==> config.mk <==
export PLATFORM = ihp-sg13g2
export DESIGN_NAME = minigol_sweep_ctrl
export DESIGN_NICKNAME = d
export VERILOG_FILES = /design/src/rtl/minigol_sweep_ctrl.sv
export SDC_FILE = /design/constraint.sdc
export NUM_CORES = 1
export LEC_CHECK = 0
export BUFFER_PORTS_ARGS = -buffer_cell sg13g2_buf_2
export CAP_MARGIN = 20
export CORE_ASPECT_RATIO = 1.75
export CORE_MARGIN = 20
export CORE_UTILIZATION = 28
export CTS_CLUSTER_DIAMETER = 150
export DETAILED_ROUTE_END_ITERATION = 10
export HOLD_SLACK_MARGIN = 0.06
export PLACE_DENSITY = 0.54
export SLEW_MARGIN = 20
export SYNTH_ARGS = -nofsm -noshare
export SYNTH_HDL_FRONTEND = slang
export SYNTH_SLANG_ARGS = --single-unit
==> constraint.sdc <==
create_clock -name clk -period 7.48 [get_ports clk]
set_input_delay 0.374 -clock clk [delete_from_list [all_inputs] [get_ports clk]]
set_output_delay 0.374 -clock clk [all_outputs]
set_load 0.01 [all_outputs]
==> src/rtl/minigol_sweep_ctrl.sv <==
// Game-of-Life sweep sequencer: scans the grid one cell per clock through an external compare unit, commits flips per generation.
// Latency: N=ROWS*COLS scan cycles + 1 commit cycle per generation; done pulses one cycle after the final commit.
// No backpressure: start/load_en are only honoured in IDLE and dropped otherwise. Optional TORUS_WRAP_EN wraps neighbours toroidally.
module minigol_sweep_ctrl #(
    parameter int ROWS  = 8,
    parameter int COLS  = 8,
    parameter int GEN_W = 8
) (
    input  logic                             clk,
    input  logic                             rst_n,
    input  logic                             start,
    input  logic [GEN_W-1:0]                 gens,
    input  logic                             load_en,
    input  logic [$clog2(ROWS)-1:0]          load_row,
    input  logic [COLS-1:0]                  load_data,
    output logic                             cmp_life,
    output logic [3:0]                       cmp_lifecount,
    input  logic                             cmp_update,
    output logic                             busy,
    output logic                             done,
    output logic                             stable,
    output logic [GEN_W-1:0]                 gen_cnt,
    output logic [$clog2(ROWS*COLS+1)-1:0]   changed_cnt,
    output logic [ROWS*COLS-1:0]             grid
);

    localparam int N     = ROWS * COLS;
    localparam int ROW_W = $clog2(ROWS);
    localparam int COL_W = $clog2(COLS);
    localparam int IDX_W = $clog2(N);
    localparam int CNT_W = $clog2(N + 1);

    typedef enum logic [1:0] {S_IDLE, S_SCAN, S_COMMIT, S_FINISH} state_t;

    state_t             r_state;
    state_t             w_next;
    logic [ROW_W-1:0]   r_row;
    logic [COL_W-1:0]   r_col;
    logic [N-1:0]       r_grid;
    logic [N-1:0]       r_mask;
    logic [GEN_W-1:0]   r_target;
    logic [GEN_W-1:0]   r_gen_cnt;
    logic [CNT_W-1:0]   r_changed;
    logic               r_stable;

    logic [IDX_W-1:0]   w_idx;
    logic               w_last;
    logic [CNT_W-1:0]   w_pop;
    logic [GEN_W-1:0]   w_gen_inc;
    logic [3:0]         w_nbr;

    assign w_idx     = IDX_W'(32'(r_row) * COLS + 32'(r_col));
    assign w_last    = (r_row == ROW_W'(ROWS - 1)) && (r_col == COL_W'(COLS - 1));
    assign w_pop     = CNT_W'($countones(r_mask));
    assign w_gen_inc = r_gen_cnt + GEN_W'(1);

    // Neighbour count always reads the committed grid, never the pending flips.
    always_comb begin
        int nr;
        int nc;
        w_nbr = '0;
        nr    = 0;
        nc    = 0;
        for (int dr = -1; dr <= 1; dr++) begin
            for (int dc = -1; dc <= 1; dc++) begin
                if (!(dr == 0 && dc == 0)) begin
                    nr = 32'(r_row) + dr;
                    nc = 32'(r_col) + dc;
`ifdef TORUS_WRAP_EN
                    if (nr < 0) nr = ROWS - 1;
                    else if (nr >= ROWS) nr = 0;
                    if (nc < 0) nc = COLS - 1;
                    else if (nc >= COLS) nc = 0;
                    w_nbr = w_nbr + 4'(r_grid[IDX_W'(nr * COLS + nc)]);
`else
                    if (nr >= 0 && nr < ROWS && nc >= 0 && nc < COLS)
                        w_nbr = w_nbr + 4'(r_grid[IDX_W'(nr * COLS + nc)]);
`endif
                end
            end
        end
    end

    always_comb begin
        w_next        = r_state;
        busy          = 1'b0;
        done          = 1'b0;
        cmp_life      = 1'b0;
        cmp_lifecount = 4'd0;
        case (r_state)
            S_IDLE: begin
                if (start) w_next = (gens == '0) ? S_FINISH : S_SCAN;
            end
            S_SCAN: begin
                busy          = 1'b1;
                cmp_life      = r_grid[w_idx];
                cmp_lifecount = w_nbr;
                if (w_last) w_next = S_COMMIT;
            end
            S_COMMIT: begin
                busy = 1'b1;
                if (w_pop == '0 || w_gen_inc == r_target) w_next = S_FINISH;
                else                                      w_next = S_SCAN;
            end
            S_FINISH: begin
                done   = 1'b1;
                w_next = S_IDLE;
            end
            default: w_next = S_IDLE;
        endcase
    end

    always_ff @(posedge clk or negedge rst_n) begin
        if (!rst_n) r_state <= S_IDLE;
        else        r_state <= w_next;
    end

    always_ff @(posedge clk or negedge rst_n) begin
        if (!rst_n) begin
            r_row     <= '0;
            r_col     <= '0;
            r_grid    <= '0;
            r_mask    <= '0;
            r_target  <= '0;
            r_gen_cnt <= '0;
            r_changed <= '0;
            r_stable  <= 1'b0;
        end else begin
            case (r_state)
                S_IDLE: begin
                    // Row indices at or above ROWS match no row and are dropped.
                    for (int r = 0; r < ROWS; r++) begin
                        if (load_en && load_row == ROW_W'(r))
                            r_grid[r*COLS +: COLS] <= load_data;
                    end
                    if (start) begin
                        r_gen_cnt <= '0;
                        r_stable  <= 1'b0;
                        r_target  <= gens;
                        r_row     <= '0;
                        r_col     <= '0;
                        r_mask    <= '0;
                    end
                end
                S_SCAN: begin
                    r_mask[w_idx] <= cmp_update;
                    if (w_last) begin
                        r_row <= '0;
                        r_col <= '0;
                    end else if (r_col == COL_W'(COLS - 1)) begin
                        r_col <= '0;
                        r_row <= r_row + ROW_W'(1);
                    end else begin
                        r_col <= r_col + COL_W'(1);
                    end
                end
                S_COMMIT: begin
                    r_grid    <= r_grid ^ r_mask;
                    r_changed <= w_pop;
                    r_gen_cnt <= w_gen_inc;
                    r_mask    <= '0;
                    if (w_pop == '0) r_stable <= 1'b1;
                end
                default: ;
            endcase
        end
    end

    assign stable      = r_stable;
    assign gen_cnt     = r_gen_cnt;
    assign changed_cnt = r_changed;
    assign grid        = r_grid;

endmodule

==> flow_summary_export.csv <==
group,metric,value,unit
global_routing,grt_pass1_wl,112000,µm
worst_hold_path,hold_path.startpoint,"gens[5]",
finish,diodes,0,
finish,fin_cells,1898,
sta,finalHoldViolCount,0,
pwr,p_per_area,212,mW/mm²
place,gp_congestion,0.558,
pwr,finalPower,5820,µW
clock_network,cts_hold_buf,0,
global_routing,gr-total-overflow,0,
sta,skew,14.6,ps
clock_network,h-tree-depth,5,
routing,ant_nets,0,
worst_setup_path,r2r-end,"r_state[1]",
synth,synth_top_area_share,31.0,%
finish,nNetsFinal,1924,
synth,synth.most_common_cell,"o21ai_1",
finish,fillers,5974,
clock_network,cts_sinks,160,
sta,clock.fmax,225,MHz
worst_setup_path,rr_worst_depth,18,
floorplan,die_x,267,µm
sta,period_needed,4450,ps
finish,area_growth,8.51,%
synth,ys_seq_area_share,31.0,%
routing,drtIter0Drc,1369,
floorplan,taps,0,
synth,ys_ff_latch,160,
flow_run,cap_violations,0,
worst_setup_path,cp.arrival,4080,ps
pwr,p_leak,3.99,µW
status,violations,"max-fanout violations",
synth,ys.flop_type,"dfrbpq_1",
synth,ys_top_cells_by_count,"o21ai_1, buf_1, a21oi_1",
clock_network,cts_setup_buffers,0,
floorplan,rows,104,
place,dp.final_hpwl,66300,µm
floorplan,core_area,0.0891,mm²
sta,fin_crit_sh,59.5,%
pwr,worst_ir_drop_vdd,0.00404,V
worst_setup_path,endpoint_kind,"output pin",
worst_setup_path,crit_path_start_kind,"flip-flop",
pwr,p_sw_share,37.8,%
global_routing,grt.total_usage,8.91,%
clock_network,insertion_delay,300,ps
clock_network,clk_pin_slew,20,ps
sta,setup_tns,0,ps
clock_network,clock_path_buffers,3,
synth,yosys_warnings,1,
worst_hold_path,hold_path.class,"input port to flip-flop",
synth,synth_top_area_cell,"dfrbpq_1",
status,outcome,"finished, violations left",
worst_setup_path,worstSetupPathType,"flip-flop to output pin",
worst_hold_path,min_delay_path_depth,2,
finish,multi_input_area,0.0148,mm²
routing,vias,14400,
place,dpl_cell_area,0.0252,mm²
pwr,pwr-share-comb,47.6,%
worst_setup_path,critPathRequiredTime,7110,ps
synth,syn_inst,1869,
synth,synthesis.area,0.0253,mm²
finish,final_util,30.8,%
global_routing,grt_max_degree,17,
finish,fin_area,0.0274,mm²
pwr,switchingPower,2200,µW
synth,syn_nets,1893,
global_routing,grt_pass1_vias,12900,
floorplan,ios,111,
sta,maxSlewViolCount,0,
worst_setup_path,r2r_start,"r_mask[39]",
finish,drive_gt1_share,8.80,%
routing,wl,80700,µm
routing,firstDrtPassIters,5,
finish,seq_area,0.00784,mm²
clock_network,postCtsResizedCells,0,
global_routing,antenna_found_initial,0,
sta,tightest_slew,695,ps
place,placed_cells,1849,
clock_network,cts_tree,"built",
worst_hold_path,worstHoldEndpoint,"r_target[5]",
synth,synth.top_cells.by_area,"dfrbpq_1, o21ai_1, mux4_1",
sta,setup_viol,0,
pwr,clkPwrFrac,22.6,%
floorplan,die-area,0.117,mm²
worst_setup_path,cp_max_fo,8,
pwr,seq_power_share,29.8,%
floorplan,initial_core_util,28.4,%
synth,avgSynthCellArea,13.5,µm²
routing,wl_per_cell,42.5,µm
sta,rsz0062_at_grt,"false",
pwr,p_int,3620,µW
synth,yosysUniqueCellTypes,36,
sta,relSlewSlack,72.3,%
worst_setup_path,r2r_slack,3500,ps
clock_network,cts_root_buffer,"buf_16",
routing,drc,0,
sta,drv_fanout,1,
routing,vias_per_cell,7.56,
clock_network,numCtsBuffers,49,
place,io_buffers,110,
floorplan,die_y,437,µm
## metrics by stage
step / hold WS (ps) / setup slack, ps
floorplan: 287 / 4190
global placement: 277 / 3510
detailed placement: 277 / 3420
CTS: 174 / 3000
global route: 173 / 2690
finish: 272 / 3030
## cell usage in the layout, fill, tap and decap left out, types with 21 or more instances in the layout
| cell | count |
|---|---|
| nand2_1 | 155 |
| buf_1 | 148 |
| xor2_1 | 40 |
| nand3_1 | 110 |
| o21ai_1 | 339 |
| buf_16 | 49 |
| mux4_1 | 58 |
| nor2_1 | 98 |
| buf_2 | 110 |
| nor2b_1 | 21 |
| or2_1 | 21 |
| nand2b_1 | 33 |
| xnor2_1 | 97 |
| a21o_1 | 26 |
| nor3_1 | 23 |
| dfrbpq_1 | 160 |
| and2_1 | 24 |
| a21oi_1 | 173 |
| inv_1 | 97 |
| mux2_1 | 33 |
## worst max path at each step
stage                   from               end  slack, ps
floorplan           r_col[0]  cmp_lifecount[2]       4190
global placement    r_col[1]  cmp_lifecount[2]       3510
detailed placement  r_col[1]  cmp_lifecount[2]       3420
CTS                 r_col[1]  cmp_lifecount[2]       3000
global route        r_col[1]  cmp_lifecount[2]       2690
finish              r_col[1]  cmp_lifecount[2]       3030
## critical path, stage by stage (launching register included)
cell	delay (ps)
dfrbpq_1	250
nor2_1	190
xnor2_1	600
mux4_1	350
mux2_1	150
mux2_1	110
a221oi_1	70
or2_1	170
a221oi_1	390
xnor2_1	210
xnor2_1	100
nor2_1	100
xnor2_1	190
xor2_1	190
xnor2_1	150
xor2_1	150
nor3_1	150
xnor2_1	130
nor2_1	50
buf_2	90
## state kept, by name, summed over array words and instances, names as in the netlist
name         cells
r_col            3
r_row            3
r_state          2
gen_cnt          8
stable           1
r_mask          64
r_target         8
changed_cnt      7
grid            64
## area by class of cell
| cell class | instances | share of cell area, % |
|---|---|---|
| Clock buffer | 49 | 8.10 |
| Inverter | 97 | 1.92 |
| Sequential cell | 160 | 28.6 |
| Multi-Input combinational cell | 1334 | 53.8 |
| Timing Repair Buffer | 258 | 7.55 |
## layer usage
layer   up-vias  wire length (µm)  part of all wire (%)  track usage (%)
Metal1     6614                 -                     -                -
Metal2     6879             40800                    51             23.6
Metal3      834             29000                    36             11.2
Metal4       27             10800                    13             2.56
Metal5        -               149                  0.18                0
## logic make-up (layout without fill, tap and decap cells)
family | after synthesis | count (layout) | synth area share, %
multiplexers | 92 | 92 | 11.2
flip-flops | 160 | 160 | 31.0
buffers and inverters | 375 | 404 | 10.6
AO/OA/AOI/OAI | 568 | 568 | 21.2
XOR/XNOR | 137 | 137 | 7.87
AND/OR/NAND/NOR | 537 | 537 | 18.2
## power groups by stage
| stage | combinational (µW) | sequential (µW) | clock, µW |
|---|---|---|---|
| 6_report | 2770 | 1740 | 1310 |
| 5_1_grt | 2990 | 1780 | 1360 |
| 4_1_cts | 2760 | 1750 | 1320 |
| 3_5_place_dp | 2740 | 1750 | 0 |
| 3_3_place_gp | 2710 | 1750 | 0 |
| 2_1_floorplan | 2060 | 1560 | 0 |
(Power assumes the default switching activity.)
